`src/rtl/grey_capture_readout.sv`:
```
// grey_capture_readout
//
// Captures one of pCHANNELS asynchronous Johnson-coded decimal counters,
// waits for the selected word to hold still, decodes each 5-bit digit to
// BCD and streams the digits out most-significant first over a
// valid/ready port.
//
// Ports:
//   i_clk      system clock
//   i_rst_n    asynchronous active-low reset, clears all state
//   i_data     counter bus, channel c digit d at [(c*pDIGITS+d)*5 +: 5]
//   i_sel      channel select, sampled together with i_capture
//   i_capture  capture request (honoured only while idle)
//   i_ready    consumer accepts the presented digit
//   o_valid    o_nibble/o_idx/o_err carry a digit
//   o_nibble   BCD digit, 4'hF for an invalid code
//   o_idx      index of the presented digit (pDIGITS-1 down to 0)
//   o_err      presented digit had an invalid code
//   o_timeout  word was latched without reaching stability
//   o_busy     a capture/readout is in progress
//   o_done     one-cycle pulse after the last digit is accepted
module grey_capture_readout #(
  parameter int pCHANNELS = 4,
  parameter int pDIGITS   = 3,
  parameter int pSTABLE   = 4,
  parameter int pTIMEOUT  = 1023,
  localparam int SELW = (pCHANNELS > 1) ? $clog2(pCHANNELS) : 1,
  localparam int IDXW = (pDIGITS > 1) ? $clog2(pDIGITS) : 1
) (
  input  logic                           i_clk,
  input  logic                           i_rst_n,
  input  logic [pCHANNELS*pDIGITS*5-1:0] i_data,
  input  logic [SELW-1:0]                i_sel,
  input  logic                           i_capture,
  input  logic                           i_ready,
  output logic                           o_valid,
  output logic [3:0]                     o_nibble,
  output logic [IDXW-1:0]                o_idx,
  output logic                           o_err,
  output logic                           o_timeout,
  output logic                           o_busy,
  output logic                           o_done
);

  localparam int WORDW = pDIGITS * 5;
  localparam int BUSW  = pCHANNELS * WORDW;
  localparam int CW    = $clog2(pSTABLE + 1);
  localparam int TW    = $clog2(pTIMEOUT + 1);

  typedef enum logic [2:0] {IDLE, SETTLE, COMPARE, EMIT, DONE} state_t;

  state_t            state, state_nxt;
  logic [BUSW-1:0]   sync_p0, sync_p1;
  logic [SELW-1:0]   sel_q;
  logic              settle_cnt;
  logic [CW-1:0]     match_cnt, match_nxt;
  logic [TW-1:0]     to_cnt, to_nxt;
  logic [WORDW-1:0]  word, prev_word, cap_word;
  logic [4:0]        dig_next;
  logic              latch, latch_to;

  // Returns {err, bcd}; anything outside the ten legal Johnson states is an error.
  function automatic logic [4:0] dec_johnson(input logic [4:0] code);
    logic [4:0] r;
    case (code)
      5'b00000: r = {1'b0, 4'd0};
      5'b00001: r = {1'b0, 4'd1};
      5'b00011: r = {1'b0, 4'd2};
      5'b00111: r = {1'b0, 4'd3};
      5'b01111: r = {1'b0, 4'd4};
      5'b11111: r = {1'b0, 4'd5};
      5'b11110: r = {1'b0, 4'd6};
      5'b11100: r = {1'b0, 4'd7};
      5'b11000: r = {1'b0, 4'd8};
      5'b10000: r = {1'b0, 4'd9};
      default:  r = {1'b1, 4'hF};
    endcase
    return r;
  endfunction

  // Out-of-range selects wrap around rather than reading a missing channel.
  function automatic logic [SELW-1:0] sel_mod(input logic [SELW-1:0] s);
    int v;
    v = int'(s) % pCHANNELS;
    return v[SELW-1:0];
  endfunction

  // Channel mux after the synchroniser
  always_comb begin
    word = '0;
    for (int c = 0; c < pCHANNELS; c++)
      if (sel_q == SELW'(c)) word = sync_p1[c*WORDW +: WORDW];
  end

  // Digit that follows the one currently presented (index o_idx-1)
  always_comb begin
    dig_next = '0;
    for (int d = 0; d < pDIGITS; d++)
      if (int'(o_idx) == d + 1) dig_next = cap_word[d*5 +: 5];
  end

  // Next-state and stability/timeout counting
  always_comb begin
    state_nxt = state;
    match_nxt = match_cnt;
    to_nxt    = to_cnt;
    latch     = 1'b0;
    latch_to  = 1'b0;
    case (state)
      IDLE:    if (i_capture) state_nxt = SETTLE;
      SETTLE:  if (settle_cnt) state_nxt = COMPARE;
      COMPARE: begin
        // match_cnt is zero only on the first COMPARE cycle, which counts as 1.
        if (match_cnt == '0 || word != prev_word) match_nxt = CW'(1);
        else                                       match_nxt = match_cnt + CW'(1);
        to_nxt = to_cnt + TW'(1);
        if (match_nxt == CW'(pSTABLE)) begin
          latch     = 1'b1;
          state_nxt = EMIT;
        end else if (to_nxt == TW'(pTIMEOUT)) begin
          latch     = 1'b1;
          latch_to  = 1'b1;
          state_nxt = EMIT;
        end
      end
      EMIT:    if (o_valid && i_ready && o_idx == '0) state_nxt = DONE;
      DONE:    state_nxt = IDLE;
      default: state_nxt = IDLE;
    endcase
  end

  always_ff @(posedge i_clk or negedge i_rst_n) begin
    if (!i_rst_n) state <= IDLE;
    else          state <= state_nxt;
  end

  always_ff @(posedge i_clk or negedge i_rst_n) begin
    if (!i_rst_n) begin
      sync_p0    <= '0;
      sync_p1    <= '0;
      sel_q      <= '0;
      settle_cnt <= 1'b0;
      match_cnt  <= '0;
      to_cnt     <= '0;
      prev_word  <= '0;
      cap_word   <= '0;
      o_valid    <= 1'b0;
      o_nibble   <= '0;
      o_idx      <= '0;
      o_err      <= 1'b0;
      o_timeout  <= 1'b0;
      o_busy     <= 1'b0;
      o_done     <= 1'b0;
    end else begin
      // Stage p0 -> p1: two-flop synchroniser on the whole bus
      sync_p0 <= i_data;
      sync_p1 <= sync_p0;

      // Control / readout stage
      case (state)
        IDLE: begin
          if (i_capture) begin
            sel_q      <= sel_mod(i_sel);
            settle_cnt <= 1'b0;
            o_busy     <= 1'b1;
          end
        end
        SETTLE: begin
          settle_cnt <= 1'b1;
          match_cnt  <= '0;
          to_cnt     <= '0;
        end
        COMPARE: begin
          prev_word <= word;
          match_cnt <= match_nxt;
          to_cnt    <= to_nxt;
          if (latch) begin
            cap_word              <= word;
            o_valid               <= 1'b1;
            o_idx                 <= IDXW'(pDIGITS - 1);
            {o_err, o_nibble}     <= dec_johnson(word[WORDW-5 +: 5]);
            o_timeout             <= latch_to;
          end
        end
        EMIT: begin
          if (i_ready) begin
            if (o_idx == '0) begin
              o_valid  <= 1'b0;
              o_done   <= 1'b1;
              o_nibble <= '0;
              o_err    <= 1'b0;
            end else begin
              o_idx             <= o_idx - IDXW'(1);
              {o_err, o_nibble} <= dec_johnson(dig_next);
            end
          end
        end
        DONE: begin
          o_done    <= 1'b0;
          o_timeout <= 1'b0;
          o_busy    <= 1'b0;
        end
        default: ;
      endcase
    end
  end

endmodule

```
`config.mk`:
```
export PLATFORM = asap7
export DESIGN_NAME = grey_capture_readout
export DESIGN_NICKNAME = d
export VERILOG_FILES = /design/src/rtl/grey_capture_readout.sv
export SDC_FILE = /design/constraint.sdc
export NUM_CORES = 1
export LEC_CHECK = 0
export ABC_CLOCK_PERIOD_IN_PS = 385
export BUFFER_PORTS_ARGS = -buffer_cell BUFx4_ASAP7_75t_R
export CELL_PAD_IN_SITES_DETAIL_PLACEMENT = 1
export CELL_PAD_IN_SITES_GLOBAL_PLACEMENT = 1
export CORE_ASPECT_RATIO = 1.5
export CORE_UTILIZATION = 50
export CORNER = BC
export CTS_CLUSTER_DIAMETER = 5
export CTS_CLUSTER_SIZE = 28
export DETAILED_ROUTE_END_ITERATION = 8
export GPL_ROUTABILITY_DRIVEN = 0
export PLACE_DENSITY = 0.93
export SYNTH_ARGS = -nofsm -noshare
export SYNTH_HDL_FRONTEND = slang
export SYNTH_SLANG_ARGS = --single-unit
```
`constraint.sdc`:
```
# times in ps, capacitances in fF
create_clock -name i_clk -period 385 [get_ports i_clk]
set_input_delay 57.75 -clock i_clk [delete_from_list [all_inputs] [get_ports i_clk]]
set_output_delay 57.75 -clock i_clk [all_outputs]
set_load 1 [all_outputs]
```
==> results by group, run 1 <==
Status
  – Status: finished clean

Critical path
  – Flop2flop setup slack: 60 ps
  – Worst Path Required: around 430 ps
  – Reg-to-reg startpoint: sel_q[0]
  – Critical path launch point type: flop
  – Crit. End Element: flop
  – Critical path class: reg -> reg
  – Critical Path AT: about 370 ps
  – Worst Reg-to-Reg Cells: 10
  – Max FO, Critical Path: 27
  – R2r endpoint: o_nibble[3]

Synth
  – Adder-cell area share of the yosys netlist: 0
  – Synth area leaders: DFFASRHQNx1 61%, INVx1 4.9%, NAND2x1 3.9%
  – Mean Syn Cell Area: ~0.17 um^2
  – Post-synthesis xor/xnor area fraction: 0.0142
  – Synth Cell Area: around 110 um^2
  – Synth Register Bits: between 150 and 200
  – Syn Inst Count: ~680
  – Warnings, synthesis: 1
  – Unique masters post-synth: 40
  – Asr flop ratio synth: 1.00
  – Primary FF master, synth: DFFASRHQNx1
  – Simple-gate portion of the synthesized area: 0.131
  – Top-area cell type share of the netlist area: 0.606
  – Sequential area share after synthesis: 0.606
  – Largest family of logic cells by synthesized area: compound AO/OA/AOI/OAI gates
  – Area leader, netlist: DFFASRHQNx1
  – Complex-gate fraction of the synthesized area: 0.175

Timing
  – Min cycle time layout: around 320 ps
  – Max Freq: ~3000 MHz
  – TNS Setup: 0 ps
  – Clock skew: roughly 5.1 ps
  – Slew Limit Fails: 0
  – Final setup vio count: 0
  – Hold Fails Final Rpt: 0
  – RSZ-0062 raised after global routing: no
  – Rel. slew slack: 0.473
  – Period utilization: 0.843
  – Slew @ Worst Pin: between 150 and 200 ps

Placement
  – Placed Instance Area: 130 um^2
  – Port buffer count: 76
  – Post-detail-place hpwl: 1570 um

Detailed routing
  – Antenna-violating nets left: 0
  – DR WL/cell: between 2 and 2.5 um
  – Vias: approximately 7.3k
  – Initial DRC count: 154
  – Detailed Route WL: between 2000 and 2500 um
  – Residual DRC count: 0
  – Via density per instance: between 6 and 7
  – DRT Pass-1 Iters: 3

Clock network
  – Root Driver: BUFx4
  – H-tree levels: 4
  – Worst-path clk slew: approximately 15 ps
  – Clock buffer count from CTS: 17
  – Clock sink count: 180
  – Worst-Skew Late Latency: about 65 ps
  – CTS tree: done
  – Setup bufs post-CTS: 0
  – Longest Clk Path Bufs: 2

GRT
  – Largest net degree at the start of global routing: 69
  – GRT Util Overall: 0.106
  – First-pass GRT wire length: slightly below 4000 um
  – Grt total ovfl: 0
  – Number of global-route vias before repair: about 7.2k

Layout
  – Design area: about 140 um^2
  – Area occupied by multi-input gates: between 30 and 40 um^2
  – Nets@finish: roughly 1.1k
  – Area Overhead vs Synth: 24.3%
  – Layout cell share with drive strength beyond 1: 0.313
  – Register area: about 68 um^2
  – Number of fill cells: roughly 1.5k
  – Ant diodes: 0

Floorplan
  – FP Rows: 67
  – Die span in x: ~14 um
  – Die height: ~20 um
  – Core area: around 220 um^2
  – Starting Density: 0.510
  – I/O pin cnt: 77
  – Total Die Area: between 200 and 300 um^2

Power and ir drop
  – PwrDens: 16800 nW/um^2
  – Leakage Power: 64.2 nW
  – Maximum VDD drop: about 5.7 mV

Flow run
  – Total of max-cap violations: 0

Min path
  – Hold Crit Class: in -> async
## routing by layer
layer | wire length [um] | up-vias | share of wire | GRT usage
M1 | - | 2661 | - | -
M5 | 88 | 0 | 0.036 | 0.0392
M4 | 161 | 65 | 0.066 | 0.0253
M3 | 1450 | 378 | 0.60 | 0.260
M2 | 724 | 4176 | 0.30 | 0.189
M7 | 0 | - | 0 | 0
M6 | 0 | 0 | 0 | 0
## worst max-delay path, stage by stage, from the launching register on
cell,delay (ps)
DFFASRHQNx1,48
BUFx3,36
NAND2x1,9
OA211x2,27
AO21x2,27
XOR2x2,29
AND5x2,29
AO32x1,23
BUFx3,31
AND4x1,27
OR3x1,13
## synth_stat cells (2+ instances only)
master	n
OA22x2	6
OAI21x1	15
AO32x1	4
BUFx3	7
OR2x2	13
AND4x1	6
OAI22x1	5
NAND3x1	2
NOR2x1	8
AND3x1	17
BUFx6f	3
XOR2x2	7
XNOR2x2	3
OA211x2	29
AOI211x1	3
AND2x2	31
AOI22x1	3
AO211x2	4
BUFx12f	3
BUFx2	14
OR4x1	6
INVx1	125
NAND2x1	50
OA21x2	37
AO221x1	3
AO21x1	48
DFFASRHQNx1	180
AOI21x1	15
OR3x1	20
## worst max path at each step
stage / endpoint / start / depth (start not counted) / slack [ps]
after floorplan: cap_word[8] / sel_q[0] / 12 / 102
after global placement: o_nibble[0] / sel_q[1] / 9 / 75
after detailed placement: o_nibble[0] / sel_q[1] / 9 / 70
after CTS: o_nibble[0] / sel_q[1] / 9 / 68
after global routing: o_err / sel_q[0] / 10 / 56
final: o_nibble[3] / sel_q[0] / 10 / 60
## through the flow
step	setup WS [ps]	cells	utilization	hold WS, ps	total power, mW
floorplan	102	857	-	30.8	1.64
global placement	75.4	1051	0.590	30.9	1.75
detailed placement	70.5	1051	0.590	31.2	1.77
CTS	68.1	1143	0.634	5.67	2.35
global route	55.8	1143	0.634	3.09	2.43
finish	60.3	1143	0.634	3.73	2.36
## registers in the layout, summed over array words and instances, names as in the netlist, 3 cells and up
signal	count
cap_word	15
match_cnt	3
o_nibble	4
prev_word	15
state	3
sync_p0	60
sync_p1	60
to_cnt	10
## report_power, final
group / leakage [nW] / switching, mW / internal (mW)
logic: 39.0 / 0.531 / 0.485
registers: 20.9 / 0.0871 / 0.680
clock network: 4.40 / 0.284 / 0.291
total: 64.2 / 0.902 / 1.46
## cell families after synthesis
logic type | Yosys count
DFF | 180
AOI/OAI and AO/OA | 175
xor gates and xnor gates | 10
other | 1
buffers and inverters | 153
and+or+nand+nor | 159
## final cells by class
cell class | instances | area share
inverter | 126 | 0.0395
tie | 180 | 0.0562
tap | 134 | 0.0279
clock buffer | 20 | 0.0268
multi-input combinational | 344 | 0.257
sequential | 180 | 0.487
clock inverter | 12 | 0.0111
timing repair buffer | 147 | 0.0939
## cell usage in the layout (no fill, tap or decap), drive strengths merged, types with 3 or more instances in the layout
cell | Yosys | layout
TIEHI | 1 | 180
OA22 | 6 | 6
DFFASRHQN | 180 | 180
NOR2 | 9 | 9
XNOR2 | 3 | 3
OR4 | 6 | 6
AO221 | 3 | 3
INV | 126 | 136
NAND2 | 51 | 51
OAI22 | 5 | 5
AND2 | 32 | 32
AO21 | 49 | 49
AO32 | 4 | 4
XOR2 | 7 | 7
AOI21 | 15 | 15
OR3 | 20 | 20
AND3 | 17 | 17
AOI211 | 3 | 3
AND4 | 6 | 6
OAI21 | 15 | 15
BUF | 27 | 167
AO211 | 4 | 4
OA21 | 37 | 37
AOI22 | 3 | 3
OA211 | 29 | 29
OR2 | 13 | 13
## what timing repair did
action                                  4_1_cts  5_1_grt
hold endpoints to repair                     60        0
hold buffers                                 60        0
endpoints found under the setup margin        0        0
resized for setup                             0        0
No activity file was read; power rests on OpenSTA's default activity.
==> run 2: changes to the inputs <==
--- a/config.mk
+++ b/config.mk
@@ -5,7 +5,8 @@
 export SDC_FILE = /design/constraint.sdc
 export NUM_CORES = 1
 export LEC_CHECK = 0
-export ABC_CLOCK_PERIOD_IN_PS = 385
+export ABC_AREA = 1
+export ABC_CLOCK_PERIOD_IN_PS = 330
 export BUFFER_PORTS_ARGS = -buffer_cell BUFx4_ASAP7_75t_R
 export CELL_PAD_IN_SITES_DETAIL_PLACEMENT = 1
 export CELL_PAD_IN_SITES_GLOBAL_PLACEMENT = 1
==> constraint.sdc (replaced) <==
# times in ps, capacitances in fF
create_clock -name i_clk -period 330 [get_ports i_clk]
set_input_delay 49.5 -clock i_clk [delete_from_list [all_inputs] [get_ports i_clk]]
set_output_delay 49.5 -clock i_clk [all_outputs]
set_load 1 [all_outputs]
==> results by group, run 2 <==
Critical path
  – Critical path launch point type: flop (unchanged)
  – Max FO, Critical Path: 15 (was 27)
  – Worst Path Required: 378 ps (was 435 ps)
  – Delay-heaviest family, CP: simple AND/OR/NAND/NOR gates (unchanged)
  – Buffer and inverter count on the worst path: 2 (unchanged)
  – Critical path class: reg -> reg (unchanged)
  – CP Cell Sequence: BUFx3 -> NOR2x2 -> NAND2x1 -> OAI21x1 -> OAI21x1 -> NAND2x1 -> NOR2x1 -> NAND2x1 -> NOR2x1 -> NAND3x1 -> AOI21x1 -> BUFx3 -> NAND2x1 -> OAI21x1 (was BUFx3 -> NAND2x1 -> OA211x2 -> AO21x2 -> XOR2x2 -> AND5x2 -> AO32x1 -> BUFx3 -> AND4x1 -> OR3x1)
  – CP max stage cell: DFFASRHQNx1 (unchanged)
  – Crit. End Element: flop (unchanged)
  – Crit path top cell by count: NAND2x1 (was BUFx3)
  – Critical Path AT: 364 ps (was 375 ps)
  – Biggest cell delay along the critical path: 51 ps (was 48 ps)

Detailed routing
  – DRT Pass-1 Iters: 4 (was 3)
  – Residual DRC count: 0 (unchanged)
  – Detailed Route WL: 3270 um (was 2430 um)
  – Antenna-violating nets left: 0 (unchanged)
  – Vias: 8784 (was 7280)
  – Initial DRC count: 234 (was 154)
  – DR WL/cell: 2.41 um (was 2.13 um)
  – Via density per instance: 6.49 (was 6.37)

Floorplan
  – I/O pin cnt: 77 (unchanged)
  – FP Rows: 71 (was 67)
  – Die height: 21.3 um (was 20.4 um)
  – Die span in x: 14.9 um (was 14.3 um)
  – Core area: 246 um^2 (was 221 um^2)
  – Starting Density: 0.506 (was 0.510)
  – Total Die Area: 318 um^2 (was 291 um^2)

Timing
  – Final setup vio count: 0 (unchanged)
  – RSZ-0062 raised after global routing: no (unchanged)
  – Period utilization: 0.958 (was 0.843)
  – Rel. slew slack: 0.561 (was 0.473)
  – TNS Setup: 0 ps (unchanged)
  – Slew @ Worst Pin: 141 ps (was 169 ps)
  – Hold Fails Final Rpt: 0 (unchanged)
  – Slew Limit Fails: 0 (unchanged)
  – Clock skew: 8.44 ps (was 5.07 ps)
  – Max Freq: 3160 MHz (was 3080 MHz)
  – Min cycle time layout: 316 ps (was 325 ps)

GRT
  – First-pass GRT wire length: 5000 um (was 3850 um)
  – Number of global-route vias before repair: 8657 (was 7179)
  – Largest net degree at the start of global routing: 58 (was 69)
  – GRT Util Overall: 0.129 (was 0.106)
  – Grt total ovfl: 0 (unchanged)

Layout
  – Fin util: 0.640 (was 0.634)
  – Top Registers: sync_p0: 60 flops, sync_p1: 60 flops (unchanged)
  – Ant diodes: 0 (unchanged)
  – Area Overhead vs Synth: 26.6% (was 24.3%)
  – Layout cell share with drive strength beyond 1: 0.245 (was 0.313)
  – Commonest non-fill, non-tap cells in the layout: 180 x DFFASRHQNx1, 180 x TIEHIx1, 164 x INVx1 (was 180 x DFFASRHQNx1, 180 x TIEHIx1, 125 x INVx1)
  – Nets@finish: 1265 (was 1062)
  – Design area: 158 um^2 (was 140 um^2)

Placement
  – Post-detail-place hpwl: 1810 um (was 1570 um)
  – Placed Instance Area: 143 um^2 (was 130 um^2)
  – Port buffer count: 76 (unchanged)

Synth
  – Unique masters post-synth: 33 (was 40)
  – Synth Register Bits: 180 (unchanged)
  – Area leader, netlist: DFFASRHQNx1 (unchanged)
  – Syn Inst Count: 809 (was 678)
  – Primary FF master, synth: DFFASRHQNx1 (unchanged)
  – Mean Syn Cell Area: 0.154 um^2 (was 0.166 um^2)
  – Sequential area share after synthesis: 0.548 (was 0.606)
  – Top-area cell type share of the netlist area: 0.548 (was 0.606)
  – Top-count cell post-synth: DFFASRHQNx1 (unchanged)
  – Synth Cell Area: 125 um^2 (was 113 um^2)
  – Asr flop ratio synth: 1.00 (unchanged)
  – Commonest cells post-synth: 180 x DFFASRHQNx1, 164 x INVx1, 109 x NOR2x1 (was 180 x DFFASRHQNx1, 125 x INVx1, 50 x NAND2x1)
  – Warnings, synthesis: 1 (unchanged)
  – Synth area leaders: DFFASRHQNx1 55%, NOR2x1 7.7%, NAND2x1 6.9% (was DFFASRHQNx1 61%, INVx1 4.9%, NAND2x1 3.9%)

Power and ir drop
  – Leakage Power: 75.1 nW (was 64.2 nW)
  – PwrDens: 9610 nW/um^2 (was 16800 nW/um^2)
  – Maximum VDD drop: 3.69 mV (was 5.73 mV)

Clock network
  – Clock buffer count from CTS: 17 (unchanged)
  – Clock sink count: 180 (unchanged)
  – CTS resizes: 0 (unchanged)
  – H-tree levels: 4 (unchanged)
  – CTS tree: done (unchanged)
  – Longest Clk Path Bufs: 2 (unchanged)
  – Worst-Skew Late Latency: 67 ps (was 65 ps)
  – Worst-path clk slew: 14 ps (was 15 ps)
  – Root Driver: BUFx4 (unchanged)

Min path
  – Hold Crit Class: in -> reg (was in -> async)

Flow run
  – Total of max-cap violations: 0 (unchanged)

Status
  – Status: finished clean (unchanged)
run 2: path summary, 6_finish.rpt:
path | from | to | slack (ps) | cells after the start
setup / recovery | sel_q[1] | cap_word[5] | 14 | 14
hold / removal | i_sel[1] | sel_q[1] | 7 | 2
setup reg to reg | sel_q[1] | cap_word[5] | 14 | 14
hold reg to reg | sync_p0[53] | sync_p1[53] | 28 | 1
max in group asynchronous | i_rst_n | sync_p1[2] | 220 | 3
min in group asynchronous | i_rst_n | sync_p0[30] | 9 | 2
run 2: area by class of cell:
type | count | area (um^2)
inverters | 167 | 7.45
flip-flops and latches | 180 | 68.2
well taps | 142 | 4.14
fillers | 1792 | 88.6
repair buffers | 216 | 18.6
tie cells | 180 | 7.87
multi-input cells | 437 | 46.0
clock inverters | 8 | 0.962
clock buffers | 24 | 4.49
run 2: where the power goes:
part,switching [mW],leakage (nW),internal (mW)
Combinational,0.0908,49.9,0.0696
Sequential,0.0197,20.4,0.614
Clock,0.334,4.75,0.388
run 2: repair_timing:
| action | CTS | global route |
|---|---|---|
| endpoints found under the hold margin | 99 | 1 |
| hold buffers | 121 | 1 |
| setup endpoints to repair | 0 | 23 |
| setup buffers | 0 | 4 |
run 2: worst reg2reg max path: stages, from the launching register on:
cell and delay (ps):
DFFASRHQNx1 51, BUFx3 38, NOR2x2 35, NAND2x1 21, OAI21x1 16, OAI21x1 15, NAND2x1 9, NOR2x1 11
NAND2x1 9, NOR2x1 14, NAND3x1 13, AOI21x1 15, BUFx3 31, NAND2x1 16, OAI21x1 8
run 2: metrics by stage:
stage	setup WS (ps)	hold slack [ps]	total power, mW	instances
6_report	13.9	6.62	1.52	1354
4_1_cts	2.12	0.453	1.49	1349
5_1_grt	4.55	2.45	1.55	1354
2_1_floorplan	53.9	30.8	0.708	988
3_5_place_dp	11.7	31.3	0.763	1196
3_3_place_gp	18.0	30.9	0.760	1196
run 2: cells by family (layout without fill, tap and decap cells):
kind of cell / count (synthesis) / in the layout / synth area share
AOI/OAI and AO/OA: 129 / 129 / 0.113
xor gates and xnor gates: 9 / 9 / 0.0117
buffers and inverters: 191 / 415 / 0.0828
DFF: 180 / 180 / 0.548
other: 1 / 180 / 0.000351
and+or+nand+nor: 299 / 299 / 0.245
run 2: layer usage:
metal | vias up | global-route usage | part of all wire | wire length [um]
M2 | 4984 | 0.252 | 0.30 | 991
M7 | - | 0 | 0 | 0
M3 | 645 | 0.303 | 0.58 | 1880
M5 | 2 | 0.0324 | 0.024 | 79
M6 | 0 | 0 | 0.00031 | 1
M1 | 3075 | - | - | -
M4 | 78 | 0.0339 | 0.096 | 313
==> run 3: changes to the inputs <==
--- a/config.mk
+++ b/config.mk
@@ -5,7 +5,6 @@
 export SDC_FILE = /design/constraint.sdc
 export NUM_CORES = 1
 export LEC_CHECK = 0
-export ABC_AREA = 1
 export ABC_CLOCK_PERIOD_IN_PS = 330
 export BUFFER_PORTS_ARGS = -buffer_cell BUFx4_ASAP7_75t_R
 export CELL_PAD_IN_SITES_DETAIL_PLACEMENT = 1
==> results by group, run 3 (synthesis results as in run 1) <==
Status
  – Status: finished clean (unchanged)

Critical path
  – CP Cell Sequence: BUFx3 -> AND2x2 -> AOI21x1 -> AO21x1 -> XOR2x2 -> AND4x1 -> AO32x1 -> BUFx4f -> AND4x1 -> OR3x1 (was BUFx3 -> NOR2x2 -> NAND2x1 -> OAI21x1 -> OAI21x1 -> NAND2x1 -> NOR2x1 -> NAND2x1 -> NOR2x1 -> NAND3x1 -> AOI21x1 -> BUFx3 -> NAND2x1 -> OAI21x1)
  – Flop2flop setup slack: 4 ps (was 14 ps)
  – Worst Reg-to-Reg Cells: 10 (was 14)
  – Critical path launch point type: flop (unchanged)
  – Buffer and inverter count on the worst path: 2 (unchanged)
  – R2r endpoint: o_nibble[3] (was cap_word[5])
  – Max FO, Critical Path: 27 (was 15)
  – Biggest cell delay along the critical path: 49 ps (was 51 ps)
  – Crit path top cell by count: AND4x1 (was NAND2x1)
  – Crit. End Element: flop (unchanged)
  – CP max stage cell: DFFASRHQNx1 (unchanged)
  – CP Depth: 10 (was 14)
  – Worst Path Required: 379 ps (was 378 ps)
  – Critical path class: reg -> reg (unchanged)
  – Reg-to-reg startpoint: sel_q[0] (was sel_q[1])
  – Worst setup path end: o_nibble[3] (was cap_word[5])
  – Delay-heaviest family, CP: simple AND/OR/NAND/NOR gates (unchanged)
  – Critical Path Source: sel_q[0] (was sel_q[1])
  – Critical Path AT: 376 ps (was 364 ps)

Power and ir drop
  – Total power draw: 2.85 mW (was 1.52 mW)
  – Maximum VDD drop: 4.71 mV (was 3.69 mV)
  – PwrDens: 19600 nW/um^2 (was 9610 nW/um^2)
  – Leakage Power: 67.7 nW (was 75.1 nW)

Timing
  – Slew @ Worst Pin: 137 ps (was 141 ps)
  – Rel. slew slack: 0.572 (was 0.561)
  – Slew Limit Fails: 0 (unchanged)
  – RSZ-0062 raised after global routing: no (unchanged)
  – Final setup vio count: 0 (unchanged)
  – Max Freq: 3070 MHz (was 3160 MHz)
  – Worst Setup Slack, final: 3.78 ps (was 13.9 ps)
  – Period utilization: 0.989 (was 0.958)
  – Hold Fails Final Rpt: 0 (unchanged)
  – Clock skew: 6.09 ps (was 8.44 ps)
  – Min cycle time layout: 326 ps (was 316 ps)
  – TNS Setup: 0 ps (unchanged)

Detailed routing
  – Antenna-violating nets left: 0 (unchanged)
  – Detailed Route WL: 2830 um (was 3270 um)
  – Via density per instance: 6.61 (was 6.49)
  – DRT Pass-1 Iters: 4 (unchanged)
  – Residual DRC count: 0 (unchanged)
  – DR WL/cell: 2.34 um (was 2.41 um)
  – Vias: 7990 (was 8784)
  – Initial DRC count: 161 (was 234)

Layout
  – Layout cell share with drive strength beyond 1: 0.355 (was 0.245)
  – Area Overhead vs Synth: 28.8% (was 26.6%)
  – Register area: 68.2 um^2 (unchanged)
  – Number of fill cells: 1578 (was 1792)
  – Area occupied by multi-input gates: 36.0 um^2 (was 46.0 um^2)
  – Ant diodes: 0 (unchanged)
  – Commonest non-fill, non-tap cells in the layout: 180 x DFFASRHQNx1, 180 x TIEHIx1, 125 x INVx1 (was 180 x DFFASRHQNx1, 180 x TIEHIx1, 164 x INVx1)
  – Fin util: 0.657 (was 0.640)
  – Top Registers: sync_p0: 60 flops, sync_p1: 60 flops (unchanged)
  – Nets@finish: 1127 (was 1265)
  – Design area: 145 um^2 (was 158 um^2)

Clock network
  – Worst-Skew Late Latency: 67 ps (about the same)
  – Worst-path clk slew: 14 ps (about the same)
  – CTS tree: done (unchanged)
  – Longest Clk Path Bufs: 2 (unchanged)
  – Clock sink count: 180 (unchanged)
  – Root Driver: BUFx4 (unchanged)
  – Setup bufs post-CTS: 0 (unchanged)
  – Clock buffer count from CTS: 17 (unchanged)
  – H-tree levels: 4 (unchanged)

Flow run
  – Total of max-cap violations: 0 (unchanged)

GRT
  – GRT Util Overall: 0.122 (was 0.129)
  – GRT M4 Usage: 0.0272 (was 0.0339)
  – Grt total ovfl: 0 (unchanged)
  – M2 Use GR: 0.233 (was 0.252)
  – M3 Resource Use GR: 0.291 (was 0.303)
  – Number of global-route vias before repair: 7759 (was 8657)
  – First-pass GRT wire length: 4370 um (was 5000 um)
  – GR peak layer: M3 (unchanged)
  – Largest net degree at the start of global routing: 62 (was 58)

Floorplan
  – Starting Density: 0.510 (was 0.506)
  – FP Rows: 67 (was 71)
  – Die span in x: 14.3 um (was 14.9 um)
  – Total Die Area: 291 um^2 (was 318 um^2)
  – I/O pin cnt: 77 (unchanged)
  – Die height: 20.4 um (was 21.3 um)
  – Core area: 221 um^2 (was 246 um^2)

Placement
  – DP Worst Slack: 17.2 ps (was 11.7 ps)
  – Port buffer count: 76 (unchanged)
  – Placed Instance Area: 131 um^2 (was 143 um^2)
  – Post-detail-place hpwl: 1600 um (was 1810 um)

Min path
  – Hold Crit Class: in -> async (was in -> reg)
## run 3: cell types whose count changed in the layout (fill, tap and decap cells not counted), sizes merged, moves of 7 or more
cell / delta
AO32: -8
AOI21: +7
OR3: +20
OA21: +23
AND2: +26
NAND3: -17
AO21: +15
OAI21: -41
NOR3: -31
NAND2: -54
NOR2: -104
INV: -41
OA211: +29
## run 3: worst register-to-register path, stage by stage (launching register included)
cell and delay (ps):
DFFASRHQNx1 49, BUFx3 30, AND2x2 48, AOI21x1 10, AO21x1 22, XOR2x2 31
AND4x1 26, AO32x1 24, BUFx4f 27, AND4x1 32, OR3x1 13
## run 3: layout make-up
type                            count  area share
Timing Repair Buffer              212       0.125
Tap cell                          134      0.0269
Sequential cell                   180       0.470
Clock inverter                      8     0.00653
Clock buffer                       24      0.0310
Multi-Input combinational cell    344       0.248
Inverter                          126      0.0381
Tie cell                          180      0.0543
## run 3: how the worst min path moves through the flow
stage,cells after the start,endpoint,slack [ps]
floorplan,1,sync_p1[0],31
global route,2,sync_p0[54],0.5
finish,2,sync_p0[39],2
global placement,1,sync_p1[20],31
detailed placement,1,sync_p1[45],31
CTS,2,sync_p0[20],0.01
## run 3: timing repair
item,4_1_cts,5_1_grt
hold buffers,117,5
endpoints found under the setup margin,0,2
resized for setup,0,1
hold endpoints to repair,84,5
## run 3: through the flow
stage	hold WS, ps	cells
finish	2.06	1208
detailed placement	31.3	1054
CTS	0.0131	1203
floorplan	30.8	857
global placement	31.0	1054
global route	0.546	1208
## run 3: layer usage
layer	part of all wire	vias to the layer above	wire, um
M7	0	-	0
M2	0.30	4530	856
M3	0.58	596	1630
M6	0	0	0
M1	-	2791	-
M4	0.089	73	251
M5	0.030	0	86
## run 3: report_power, final
part           internal (mW)  switching, mW  leakage (nW)  total (mW)
sequential             0.793         0.0974          20.9       0.891
combinational          0.589          0.653          42.1        1.24
clock                  0.391          0.325          4.77       0.717
